==> config.mk <==
export PLATFORM = asap7
export DESIGN_NAME = rf_writeback_queue
export DESIGN_NICKNAME = d
export VERILOG_FILES = /design/src/rtl/rf_writeback_queue.sv
export SDC_FILE = /design/constraint.sdc
export NUM_CORES = 1
export LEC_CHECK = 0
export BUFFER_PORTS_ARGS = -buffer_cell BUFx4_ASAP7_75t_R
export CORE_ASPECT_RATIO = 1.2
export CORE_UTILIZATION = 57
export CORNER = BC
export CTS_CLUSTER_SIZE = 30
export DETAILED_ROUTE_END_ITERATION = 10
export PLACE_DENSITY_LB_ADDON = 0.25
export SLEW_MARGIN = 15
export SYNTH_ARGS = -nofsm -noshare
export SYNTH_HDL_FRONTEND = slang
export SYNTH_SLANG_ARGS = --single-unit
==> constraint.sdc <==
# times in ps, capacitances in fF
create_clock -name clk -period 600 [get_ports clk]
set_input_delay 120 -clock clk [delete_from_list [all_inputs] [get_ports clk]]
set_output_delay 120 -clock clk [all_outputs]
set_load 1 [all_outputs]
==> src/rtl/rf_writeback_queue.sv <==
// rf_writeback_queue: write-side front end of the register file.
// Accepts load and ALU results (load has priority) into a small FIFO and
// issues at most one registered RF write per cycle. The core can look up
// queued or in-flight writes for two read addresses to forward their data.
module rf_writeback_queue #(
  parameter int DEPTH = 4,
  parameter int AW    = 5,
  parameter int DW    = 32
) (
  input  logic          clk,
  input  logic          rst_n,
  input  logic          ld_valid,
  input  logic [AW-1:0] ld_addr,
  input  logic [DW-1:0] ld_data,
  output logic          ld_ready,
  input  logic          alu_valid,
  input  logic [AW-1:0] alu_addr,
  input  logic [DW-1:0] alu_data,
  output logic          alu_ready,
  input  logic          wb_hold,
  output logic [AW-1:0] dst_addr,
  output logic [DW-1:0] dst_data,
  output logic          reg_write,
  input  logic [AW-1:0] src_addr,
  input  logic [AW-1:0] tar_addr,
  output logic          src_hit,
  output logic [DW-1:0] src_fwd,
  output logic          tar_hit,
  output logic [DW-1:0] tar_fwd,
  output logic          full
);

  localparam int PW = (DEPTH > 1) ? $clog2(DEPTH) : 1;
  localparam int CW = $clog2(DEPTH + 1);

  logic [PW-1:0] rd_ptr_q, rd_ptr_d;
  logic [PW-1:0] wr_ptr_q, wr_ptr_d;
  logic [CW-1:0] count_q, count_d;
  logic [AW-1:0] dst_addr_q, dst_addr_d;
  logic [DW-1:0] dst_data_q, dst_data_d;
  logic          reg_write_q, reg_write_d;

  logic [AW-1:0] mem_addr_q [DEPTH];
  logic [DW-1:0] mem_data_q [DEPTH];

  logic          push_fire;
  logic          enq;
  logic          pop;
  logic [AW-1:0] push_addr;
  logic [DW-1:0] push_data;

  // Storage slot and occupancy of each entry, ordered by age (0 = oldest)
  logic [PW-1:0] age_idx [DEPTH];
  logic          age_vld [DEPTH];

  generate
    for (genvar gi = 0; gi < DEPTH; gi++) begin : g_age
      assign age_idx[gi] = rd_ptr_q + PW'(gi);
      assign age_vld[gi] = (CW'(gi) < count_q);
    end
  endgenerate

  assign full      = (count_q == CW'(DEPTH));
  assign ld_ready  = !full;
  assign alu_ready = !full && !ld_valid;
  assign dst_addr  = dst_addr_q;
  assign dst_data  = dst_data_q;
  assign reg_write = reg_write_q;

  // Push selection and next-state for pointers, count and the output stage
  always_comb begin
    push_fire   = (ld_valid && ld_ready) || (alu_valid && alu_ready);
    push_addr   = ld_valid ? ld_addr : alu_addr;
    push_data   = ld_valid ? ld_data : alu_data;
    // Writes to register 0 complete the handshake but are dropped here
    enq         = push_fire && (push_addr != '0);
    pop         = (count_q != '0) && !wb_hold;
    rd_ptr_d    = rd_ptr_q;
    wr_ptr_d    = wr_ptr_q;
    count_d     = count_q;
    dst_addr_d  = dst_addr_q;
    dst_data_d  = dst_data_q;
    reg_write_d = 1'b0;
    if (enq) begin
      wr_ptr_d = wr_ptr_q + PW'(1);
    end
    if (pop) begin
      rd_ptr_d    = rd_ptr_q + PW'(1);
      dst_addr_d  = mem_addr_q[rd_ptr_q];
      dst_data_d  = mem_data_q[rd_ptr_q];
      reg_write_d = 1'b1;
    end
    case ({enq, pop})
      2'b10:   count_d = count_q + CW'(1);
      2'b01:   count_d = count_q - CW'(1);
      default: count_d = count_q;
    endcase
  end

  // Control and output-stage registers
  always_ff @(posedge clk or negedge rst_n) begin
    if (!rst_n) begin
      rd_ptr_q    <= '0;
      wr_ptr_q    <= '0;
      count_q     <= '0;
      dst_addr_q  <= '0;
      dst_data_q  <= '0;
      reg_write_q <= 1'b0;
    end else begin
      rd_ptr_q    <= rd_ptr_d;
      wr_ptr_q    <= wr_ptr_d;
      count_q     <= count_d;
      dst_addr_q  <= dst_addr_d;
      dst_data_q  <= dst_data_d;
      reg_write_q <= reg_write_d;
    end
  end

  // FIFO payload storage; occupancy is tracked by count, so no reset needed
  always_ff @(posedge clk) begin
    if (enq) begin
      mem_addr_q[wr_ptr_q] <= push_addr;
      mem_data_q[wr_ptr_q] <= push_data;
    end
  end

  // Forwarding lookup: output stage first, then FIFO oldest to youngest so
  // the youngest match overrides
  always_comb begin
    src_hit = 1'b0;
    src_fwd = '0;
    tar_hit = 1'b0;
    tar_fwd = '0;
    if (reg_write_q && (dst_addr_q == src_addr)) begin
      src_hit = 1'b1;
      src_fwd = dst_data_q;
    end
    if (reg_write_q && (dst_addr_q == tar_addr)) begin
      tar_hit = 1'b1;
      tar_fwd = dst_data_q;
    end
    for (int i = 0; i < DEPTH; i++) begin
      if (age_vld[i] && (mem_addr_q[age_idx[i]] == src_addr)) begin
        src_hit = 1'b1;
        src_fwd = mem_data_q[age_idx[i]];
      end
      if (age_vld[i] && (mem_addr_q[age_idx[i]] == tar_addr)) begin
        tar_hit = 1'b1;
        tar_fwd = mem_data_q[age_idx[i]];
      end
    end
    if (src_addr == '0) begin
      src_hit = 1'b0;
      src_fwd = '0;
    end
    if (tar_addr == '0) begin
      tar_hit = 1'b0;
      tar_fwd = '0;
    end
  end

endmodule

==> results of run 1 <==
-- logic make-up after synthesis --
logic type	Yosys count	synth area share
other	1	0.000187
flip-flops	193	0.257
XOR/XNOR	41	0.0281
buffers and inverters	366	0.0952
AO/OA/AOI/OAI	927	0.423
AND/OR/NAND/NOR	522	0.197
-- layout by cell type, fill, tap and decap left out, types with 4 or more instances in the layout --
master,instances
TIEHIx1_ASAP7_75t_R,45
XNOR2x2_ASAP7_75t_R,32
INVx1_ASAP7_75t_R,169
AOI21x1_ASAP7_75t_R,36
AOI22x1_ASAP7_75t_R,58
AND3x1_ASAP7_75t_R,9
BUFx3_ASAP7_75t_R,19
AO221x1_ASAP7_75t_R,64
AO21x1_ASAP7_75t_R,289
BUFx16f_ASAP7_75t_R,17
BUFx4_ASAP7_75t_R,195
OA21x2_ASAP7_75t_R,299
DFFASRHQNx1_ASAP7_75t_R,45
OR4x1_ASAP7_75t_R,7
BUFx6f_ASAP7_75t_R,10
OAI21x1_ASAP7_75t_R,14
AO22x1_ASAP7_75t_R,4
XOR2x2_ASAP7_75t_R,8
OR5x1_ASAP7_75t_R,5
DFFHQNx1_ASAP7_75t_R,148
AND2x2_ASAP7_75t_R,115
NOR2x1_ASAP7_75t_R,15
AO32x1_ASAP7_75t_R,64
OA211x2_ASAP7_75t_R,97
NAND2x1_ASAP7_75t_R,304
OR2x2_ASAP7_75t_R,36
OR3x1_ASAP7_75t_R,20
-- worst max-delay path by stage --
stage | endpoint | from | slack (ps) | cells past startpoint
floorplan | tar_fwd[28] | tar_addr[2] | 155 | 10
global placement | tar_fwd[12] | tar_addr[2] | 93 | 10
detailed placement | tar_fwd[23] | tar_addr[2] | 91 | 10
CTS | src_fwd[28] | rd_ptr_q[1]$_DFFE_PN0P_ | 39 | 9
global route | src_fwd[28] | rd_ptr_q[1]$_DFFE_PN0P_ | 20 | 9
finish | tar_fwd[23] | rd_ptr_q[1]$_DFFE_PN0P_ | 28 | 9
-- critical path: stages, from the launching register on --
cell and delay (ps):
DFFASRHQNx1_ASAP7_75t_R 72, INVx3_ASAP7_75t_R 39, OA211x2_ASAP7_75t_R 43, AO21x1_ASAP7_75t_R 25, XOR2x2_ASAP7_75t_R 22, OR4x1_ASAP7_75t_R 28, NOR2x1_ASAP7_75t_R 61, AO221x1_ASAP7_75t_R 39
AO32x1_ASAP7_75t_R 20, BUFx4_ASAP7_75t_R 19
-- through the flow --
stage	utilization	cell area, µm²
after detailed placement	0.619	250
after global routing	0.641	259
after floorplan	-	236
after global placement	0.618	250
final	0.641	259
after CTS	0.640	259
-- metal layers --
metal | track usage | up-vias
M7 | 0 | -
M4 | 0.0620 | 141
M5 | 0.0229 | 2
M2 | 0.387 | 10600
M1 | - | 7359
M3 | 0.243 | 2058
M6 | 0 | 0
-- final cells by class --
class / instances / share of cell area
Multi-Input combinational cell: 1490 / 0.588
Timing Repair Buffer: 226 / 0.0910
Clock inverter: 10 / 0.00681
Sequential cell: 193 / 0.233
Inverter: 171 / 0.0291
Tie cell: 45 / 0.00760
Clock buffer: 22 / 0.0269
Tap cell: 162 / 0.0182
-- sequential cells by signal (all words and copies together) (netlist names) --
signal      cells
dst_data       32
count_q         3
wr_ptr_q        2
rd_ptr_q        2
reg_write       1
dst_addr        5
mem_addr_q     20
mem_data_q    128
-- power by group --
part / internal, µW / switching [µW]
logic: 1950 / 1950
clock network: 351 / 226
registers: 951 / 213
total: 3250 / 2390
==> reports/qor_table.md, run 1 <==
| Parameter | Value |
| --- | --- |
| Path category of the worst min-delay check | reg -> reg |
| Port bufs | 195 |
| Maximum fanout count along the critical path | 33 |
| Fill cells | 2171 |
| Combined area of all synthesized cells | 234 µm² |
| Worst hold start | dst_data[10]$_DFFE_PN0P_ |
| Crit path launch type | flop |
| Final total power | 5650 µW |
| Chip Height | 24.2 µm |
| Largest vdd supply drop | 6.10 mV |
| Total Die Area | 497 µm² |
| Sort of element at the end of the critical path | primary output |
| Detailed Route Iter0 Violations | 569 |
| Starting utilization of the core area | 0.580 |
| Number of setup violations in the final report | 0 |
| Smallest setup slack after layout | 28.5 ps |
| Placed Cells incl. Taps | 2286 |
| Wire length on M3 | 2510 µm |
| Average detailed-routed wire length per instance | 2.63 µm |
| Setup slack on the worst flop-to-flop path | 246 ps |
| Final Net Count | 2233 |
| Clock sinks | 193 |
| Overflow left after global routing | 0 |
| DRC violations left | 0 |
| Layout overhead on the synthesized area | 10.5% |
| Power per cell area | 21800 nW/µm² |
| Fin crit share | 0.953 |
| Syn_area_per_cell | 0.114 µm² |
| Maximum frequency from static timing analysis | 1750 MHz |
| Number of global-route vias before repair | 16900 |
| Portion of the post-synthesis area used by sequential elements | 0.257 |
| Ranking of synthesized cells by area | DFFHQNx1_ASAP7_75t_R, OA21x2_ASAP7_75t_R, NAND2x1_ASAP7_75t_R |
| Clock buffer count from CTS | 17 |
| Depth of the worst register-to-register path | 6 |
| Yosys warning total | 1 |
| Clk root buf | BUFx8_ASAP7_75t_R |
| Arrival time of data at the critical path endpoint | 452 ps |
| Clk buf depth | 2 |
| CTS tree | built |
| Endpoint with the worst hold slack | dst_data[10]$_DFFE_PN0P_ |
| Synth top cells by count | NAND2x1_ASAP7_75t_R, OA21x2_ASAP7_75t_R, AO21x1_ASAP7_75t_R |
| Number of vias in the routed layout | 20200 |
| Drt first pass iters | 5 |
| Setup TNS | 0 ps |
| Global-route wire length before repair | 9180 µm |
| Antenna-violating nets left | 0 |
| # resized after CTS | 0 |
| Die extent in x | 20.5 µm |
| Critical Path RT | 480 ps |
| Commonest register cell after synthesis | DFFHQNx1_ASAP7_75t_R |
| Multi-input gate area | 152 µm² |
| RSZ-0062 raised after global routing | false |
| Detailed-routing wirelength on M2 | 2270 µm |
| Result of the run | finished clean |
| Post-route insts no fill | 2319 |
| Vias per cell | 8.69 |
| Worst slew margin | 0.165 |
| CTS Hold Buffers Added | 0 |
| Unique cell type count in the Yosys netlist | 35 |
| Largest net degree at the start of global routing | 125 |
| Number of hold-slack violations in the final timing report | 0 |
| Synthesis-stage register bit count | 193 |
| Core area | 404 µm² |
| Max Cap Viol | 0 |
| Final wirelength | 6090 µm |
| Worst-path clk slew | 15 ps |
| I/O pin count | 196 |
| M4 Routed Length | 1190 µm |
| Static Leakage | 0.172 µW |
| Pre-CTS setup slack | 91.4 ps |
| Number of instances on the worst hold path | 2 |
| Post-layout min period | 572 ps |
| Fraction of registers with async set or reset after synthesis | 0.233 |
| Diode count | 0 |
| Crit Reg-Reg Startpoint | rd_ptr_q[0]$_DFFE_PN0P_ |
| Worst Hold Slack | 48.3 ps |
| Total Routing Usage GR | 0.144 |
| Final RePlAce weighted congestion | 0.602 |
| Crit Path Category | reg -> out |
| Clock Skew | 8.04 ps |
| Syn Inst Count | 2050 |
| # rows | 81 |
| Later-pin clock latency in the skew report | 63 ps |
| Seq. cell area | 60.2 µm² |
| Count of final max-slew check failures | 0 |
| Actual slew at the worst max-slew pin | 267 ps |
| Area share of the largest cell type after synthesis | 0.184 |
| Most common cell in the synthesized netlist | NAND2x1_ASAP7_75t_R |
| Number of H-tree levels | 4 |
| Layout cell share with drive strength beyond 1 | 0.396 |
| Critical register-to-register path endpoint | dst_data[22]$_DFFE_PN0P_ |
| Post-detailed-placement half-perimeter wirelength | 4450 µm |
| Postcts setup bufs | 0 |
| Top cell type by total area after synthesis | DFFHQNx1_ASAP7_75t_R |
Power figures use the tool's default switching activity.
==> run 2: changes to the inputs <==
ABC_AREA = 1   (was default)
==> reports/qor_table.md, run 2 <==
| Parameter | Value |
| --- | --- |
| Result of the run | finished with violations |
| Failing checks | max-slew violations, negative setup slack |
| Portion of the post-synthesis area used by sequential elements | 0.221 |
| Count of buffering cells on the critical path with inverters included | 4 |
| Most common cell in the synthesized netlist | NOR2x1_ASAP7_75t_R |
| Layout overhead on the synthesized area | 9.01% |
| Top cell type by total area after synthesis | DFFHQNx1_ASAP7_75t_R |
| Clock Skew | 8.32 ps |
| Final Net Count | 2663 |
| CTS tree | built |
| Starting utilization of the core area | 0.575 |
| Ranking of synthesized cells by area | DFFHQNx1_ASAP7_75t_R, NOR2x1_ASAP7_75t_R, NAND2x1_ASAP7_75t_R |
| Multi-input gate area | 191 µm² |
| Post-route insts no fill | 2762 |
| Overflow left after global routing | 0 |
| Yosys warning total | 1 |
| DRC violations left | 0 |
| Finished Cell Area | 297 µm² |
| Max FFs per register | 128 |
| Clock buffer count from CTS | 17 |
| Antenna-violating nets left | 0 |
| Average detailed-routed wire length per instance | 2.46 µm |
| Vias per cell | 7.80 |
| Clk root buf | BUFx8_ASAP7_75t_R |
| Global-route wire length before repair | 10400 µm |
| Syn Inst Count | 2460 |
| Syn_area_per_cell | 0.111 µm² |
| CTS Hold Buffers Added | 0 |
| Worst-path clk slew | 12 ps |
| Seq. cell area | 60.2 µm² |
| Chip Height | 25.9 µm |
| Number of vias in the routed layout | 21600 |
| Crit path launch type | flop |
| Synth top cells by count | NOR2x1_ASAP7_75t_R, NAND2x1_ASAP7_75t_R, AND2x2_ASAP7_75t_R |
| Port bufs | 195 |
| Count of final max-slew check failures | 34 |
| Commonest cells after routing, fill and taps aside | NOR2x1_ASAP7_75t_R, NAND2x1_ASAP7_75t_R, AND2x2_ASAP7_75t_R |
| Arrival time of data at the critical path endpoint | 483 ps |
| Commonest register cell after synthesis | DFFHQNx1_ASAP7_75t_R |
| Fin crit share | 1.01 |
| Area share of the largest cell type after synthesis | 0.158 |
| Power per cell area | 20800 nW/µm² |
| Family with the most delay on the worst path | buffers and inverters |
| Register with the most flip-flops | mem_data_q |
| Postcts setup bufs | 0 |
| Maximum frequency from static timing analysis | 1660 MHz |
| Cell chain of the critical path | BUFx6f, XOR2x2, BUFx6f, BUFx16f, NOR2x1, AO21x1, AOI21x1, OAI21x1, AOI21x1, BUFx4 |
| Number of global-route vias before repair | 18700 |
| Post-layout min period | 603 ps |
| Number of setup violations in the final report | 5 |
| Master of the slowest instance on the critical path | XOR2x2_ASAP7_75t_R |
| Setup slack on the worst flop-to-flop path | 237 ps |
| Path category of the worst min-delay check | reg -> reg |
| Diode count | 0 |
| Drt first pass iters | 4 |
| Number of hold-slack violations in the final timing report | 0 |
| Most frequent standard cell in the layout excluding fill and tap cells | NOR2x1_ASAP7_75t_R |
| Final RePlAce weighted congestion | 0.679 |
| Detailed Route Iter0 Violations | 368 |
| Static Leakage | 0.198 µW |
| Cell-internal power | 3190 µW |
| Seq pwr share | 0.195 |
| Max Cap Viol | 0 |
| Post-detailed-placement half-perimeter wirelength | 5320 µm |
| Die extent in x | 22.0 µm |
| Number of H-tree levels | 4 |
| Final wirelength | 6810 µm |
| Crit Path Category | reg -> out |
| # rows | 88 |
| Fraction of registers with async set or reset after synthesis | 0.233 |
| Combined area of all synthesized cells | 272 µm² |
| Worst slew margin | -0.0584 |
| Layout cell share with drive strength beyond 1 | 0.301 |
| Synthesis-stage register bit count | 193 |
| Unique cell type count in the Yosys netlist | 32 |
| Critical Path RT | 480 ps |
| Later-pin clock latency in the skew report | 64 ps |
| Clk buf depth | 2 |
| Sort of element at the end of the critical path | primary output |
| Setup TNS | -8.92 ps |
| I/O pin count | 196 |
| Largest net degree at the start of global routing | 130 |
| Largest vdd supply drop | 7.57 mV |
| Combinational share of power | 0.719 |
| Net Sw Power | 3000 µW |
| Final standard cell utilization of the core | 0.627 |
| Slowest Stage Delay on Critical Path | 63 ps |
| Actual slew at the worst max-slew pin | 339 ps |
| Pre-CTS setup slack | 80.2 ps |
| Fill cells | 2659 |
| Total Die Area | 569 µm² |
| Relative contribution of the clock network to total power | 0.086 |
| Core area | 473 µm² |
| Switch share | 0.485 |
| Total Routing Usage GR | 0.145 |
| RSZ-0062 raised after global routing | false |
| Clock sinks | 193 |
| Maximum fanout count along the critical path | 79 |
| Area after detailed placement | 288 µm² |
| Placed Cells incl. Taps | 2730 |
| Smallest setup slack after layout | -3.41 ps |
[run 2: cell types whose count changed after synthesis, moves of 97 or more]
cell and change:
OA211x2_ASAP7_75t_R -97, NOR2x1_ASAP7_75t_R +327, AND2x2_ASAP7_75t_R +170, AOI21x1_ASAP7_75t_R +174
OAI21x1_ASAP7_75t_R +221, OA21x2_ASAP7_75t_R -129
[run 2: cell type report]
type	instances	share of cell area
Timing Repair Buffer	235	0.0822
Sequential cell	193	0.203
Multi-Input combinational cell	1944	0.643
Tap cell	176	0.0173
Clock inverter	10	0.00658
Clock buffer	21	0.0206
Inverter	138	0.0208
Tie cell	45	0.00663
[run 2: what timing repair did]
action | CTS | global route
setup endpoints to repair | 0 | 34
endpoints found under the hold margin | 0 | 0
resized for setup | 0 | 3
[run 2: metrics by stage]
step,hold slack (ps),power (µW)
2_1_floorplan,44.9,4900
3_3_place_gp,46.0,5540
3_5_place_dp,45.9,5600
4_1_cts,46.5,6120
5_1_grt,47.9,6360
6_report,46.3,6190
[run 2: logic make-up after synthesis]
group	synth area share
AOI/OAI and AO/OA	0.345
xor gates and xnor gates	0.0183
buffers and inverters	0.0789
DFF	0.221
other	0.000161
and+or+nand+nor	0.337
[run 2: power by group through the flow]
stage	registers, µW	logic, µW	clock network (µW)
3_3_place_gp	1210	4330	0
4_1_cts	1200	4390	534
5_1_grt	1220	4590	549
3_5_place_dp	1220	4380	0
6_report	1210	4450	531
2_1_floorplan	1180	3710	0
[run 2: routing by layer]
metal,up-vias,routed length [µm],track usage
M1,8200,-,-
M2,11600,2740,0.382
M5,0,193,0.0293
M4,149,953,0.0464
M3,1617,2920,0.253
M7,-,0,0
M6,0,0,0
[run 2: path summary, 6_finish.rpt]
path / startpoint / endpoint / cells past startpoint
max: rd_ptr_q[0]$_DFFE_PN0P_ / src_fwd[19] / 10
min: mem_data_q[1][7]$_DFFE_PP_ / mem_data_q[1][7]$_DFFE_PP_ / 2
max reg2reg: rd_ptr_q[0]$_DFFE_PN0P_ / dst_data[23]$_DFFE_PN0P_ / 7
min reg2reg: mem_data_q[1][7]$_DFFE_PP_ / mem_data_q[1][7]$_DFFE_PP_ / 2
max in group asynchronous: rst_n / dst_data[5]$_DFFE_PN0P_ / 1
min in group asynchronous: rst_n / count_q[2]$_DFFE_PN0P_ / 1
[run 2: worst reg2reg max path, stage by stage (launching register included)]
cell and delay [ps]:
DFFASRHQNx1_ASAP7_75t_R 62, INVx4_ASAP7_75t_R 44, BUFx4_ASAP7_75t_R 70, BUFx3_ASAP7_75t_R 81, AO21x1_ASAP7_75t_R 42, AND2x2_ASAP7_75t_R 17
AOI21x1_ASAP7_75t_R 13, AO21x1_ASAP7_75t_R 16
==> run 3: changes to the inputs <==
CTS_BUF_LIST = BUFx4_ASAP7_75t_R   (was default)
==> reports/qor_table.md, run 3 (synthesized netlist as in run 2, its figures left out) <==
| Parameter | Value |
| --- | --- |
| Result of the run | finished clean |
| M3 Use GR | 0.252 |
| Register with the most flip-flops | mem_data_q |
| CTS tree | built |
| Largest net degree at the start of global routing | 130 |
| Family with the most delay on the worst path | simple AND/OR/NAND/NOR gates |
| Count of final max-slew check failures | 0 |
| Max FFs per register | 128 |
| Path category of the worst min-delay check | reg -> reg |
| Clock buffer count from CTS | 17 |
| Smallest setup slack after layout | 16.3 ps |
| Global routing M2 resource utilization | 0.381 |
| Starting utilization of the core area | 0.575 |
| Seq. cell area | 60.2 µm² |
| Actual slew at the worst max-slew pin | 194 ps |
| Fin crit share | 0.973 |
| Relative contribution of the clock network to total power | 0.048 |
| Static Leakage | 0.194 µW |
| Later-pin clock latency in the skew report | 63 ps |
| Final wirelength | 6780 µm |
| Finished Cell Area | 293 µm² |
| Setup TNS | 0 ps |
| Final Net Count | 2669 |
| Fill cells | 2682 |
| Final RePlAce weighted congestion | 0.679 |
| M4 Routed Length | 946 µm |
| Number of setup violations in the final report | 0 |
| M4 track demand over resource in global routing | 0.0435 |
| Commonest cells after routing, fill and taps aside | NOR2x1_ASAP7_75t_R, NAND2x1_ASAP7_75t_R, AND2x2_ASAP7_75t_R |
| Drt first pass iters | 4 |
| Final total power | 5940 µW |
| I/O pin count | 196 |
| DRC violations left | 0 |
| Max Cap Viol | 0 |
| Detailed Route Iter0 Violations | 374 |
| Maximum frequency from static timing analysis | 1710 MHz |
| Total Routing Usage GR | 0.144 |
| Depth of the worst register-to-register path | 7 |
| Diode count | 0 |
| Final standard cell utilization of the core | 0.620 |
| Cell chain of the critical path | BUFx3, INVx2, AOI21x1, OAI21x1, NAND2x1, NAND2x1, NOR2x2, NAND2x2, NOR2x1, OAI21x1, AOI21x1, BUFx4 |
| Seq pwr share | 0.202 |
| Antenna-violating nets left | 0 |
| Chip Height | 25.9 µm |
| Post-detailed-placement half-perimeter wirelength | 5320 µm |
| Power per cell area | 20200 nW/µm² |
| Die extent in x | 22.0 µm |
| Clk buf depth | 2 |
| Detailed-routing wirelength on M2 | 2730 µm |
| Net Sw Power | 2970 µW |
| Overflow left after global routing | 0 |
| Slowest Stage Delay on Critical Path | 69 ps |
| Port bufs | 195 |
| Area after detailed placement | 288 µm² |
| Crit path launch type | flop |
| Switch share | 0.500 |
| Cell depth of the worst setup path | 12 |
| Layout overhead on the synthesized area | 7.74% |
| Count of buffering cells on the critical path with inverters included | 3 |
| Most frequent standard cell in the layout excluding fill and tap cells | NOR2x1_ASAP7_75t_R |
| Layout cell share with drive strength beyond 1 | 0.303 |
| Grt peak-use layer | M2 |
| Crit Path Category | reg -> out |
| Clk root buf | BUFx4_ASAP7_75t_R |
| Wire length on M3 | 2910 µm |
| Pre-CTS setup slack | 80.2 ps |
| RSZ-0062 raised after global routing | false |
| Largest vdd supply drop | 7.17 mV |
| Worst-path clk slew | 23 ps |
| Cell-internal power | 2970 µW |
| Worst slew margin | 0.392 |
| Sort of element at the end of the critical path | primary output |
| # rows | 88 |
| Master of the slowest instance on the critical path | NAND2x2_ASAP7_75t_R |
| Combinational share of power | 0.750 |
| Arrival time of data at the critical path endpoint | 464 ps |
| Number of global-route vias before repair | 18700 |
| Critical Path RT | 480 ps |
| Post-layout min period | 584 ps |
| Multi-input gate area | 191 µm² |
| Clock Skew | 5.65 ps |
| Clock sinks | 193 |
| CTS Hold Buffers Added | 0 |
| Number of instances on the worst hold path | 2 |
| Core area | 473 µm² |
| Number of H-tree levels | 4 |
| Global-route wire length before repair | 10400 µm |
| Number of hold-slack violations in the final timing report | 0 |
| Average detailed-routed wire length per instance | 2.45 µm |
| Total Die Area | 569 µm² |
| Maximum fanout count along the critical path | 33 |
| Number of vias in the routed layout | 21500 |
| Vias per cell | 7.77 |
## run 3: cell types whose count changed in the layout (fill, tap and decap cells not counted), moves of 2 or more
cell                 delta
BUFx4_ASAP7_75t_R      +19
BUFx2_ASAP7_75t_R       -2
BUFx16f_ASAP7_75t_R    -16
BUFx3_ASAP7_75t_R       +5
## run 3: stage by stage
| stage | std cells | hold slack [ps] |
|---|---|---|
| 6_report | 2768 | 46.8 |
| 5_1_grt | 2768 | 48.4 |
| 4_1_cts | 2761 | 46.7 |
| 3_5_place_dp | 2730 | 45.9 |
| 3_3_place_gp | 2730 | 46.0 |
| 2_1_floorplan | 2504 | 44.9 |
## run 3: layout make-up
class                   instances  share of cell area
tie cells                      45             0.00671
flip-flops and latches        193               0.205
multi-input cells            1944               0.651
clock buffers                  19             0.00661
repair buffers                241              0.0852
clock inverters                12             0.00716
well taps                     176              0.0175
inverters                     138              0.0211
## run 3: path summary, 6_finish.rpt
| path | slack (ps) | start | end |
|---|---|---|---|
| worst max register to register | 240 | rd_ptr_q[0]$_DFFE_PN0P_ | dst_data[23]$_DFFE_PN0P_ |
| min in group asynchronous | 61 | rst_n | count_q[2]$_DFFE_PN0P_ |
| worst max-delay path | 16 | rd_ptr_q[1]$_DFFE_PN0P_ | tar_fwd[19] |
| max in group asynchronous | 495 | rst_n | dst_data[12]$_DFFE_PN0P_ |
| worst min register to register | 47 | mem_data_q[1][7]$_DFFE_PP_ | mem_data_q[1][7]$_DFFE_PP_ |
| worst min-delay path | 47 | mem_data_q[1][7]$_DFFE_PP_ | mem_data_q[1][7]$_DFFE_PP_ |
## run 3: power by group through the flow
stage          Combinational, µW  Clock (µW)  Sequential [µW]
5_1_grt                     4610         300             1220
2_1_floorplan               3710           0             1180
4_1_cts                     4380         285             1200
6_report                    4460         283             1200
3_3_place_gp                4330           0             1210
3_5_place_dp                4380           0             1220
## run 3: what timing repair did
item	in CTS	in global routing
resized for setup	0	3
setup buffers	0	6
endpoints found under the setup margin	0	46
## run 3: worst min-delay path: stages (launching register included)
cell and delay (ps):
DFFHQNx1_ASAP7_75t_R 42, NAND2x1_ASAP7_75t_R 7, OA21x2_ASAP7_75t_R 11
## run 3: routing by layer
metal | up-vias | share of wire
M3 | 1608 | 0.43
M7 | - | 0
M2 | 11500 | 0.40
M4 | 147 | 0.14
M1 | 8212 | -
M6 | 0 | 0.0010
M5 | 2 | 0.027
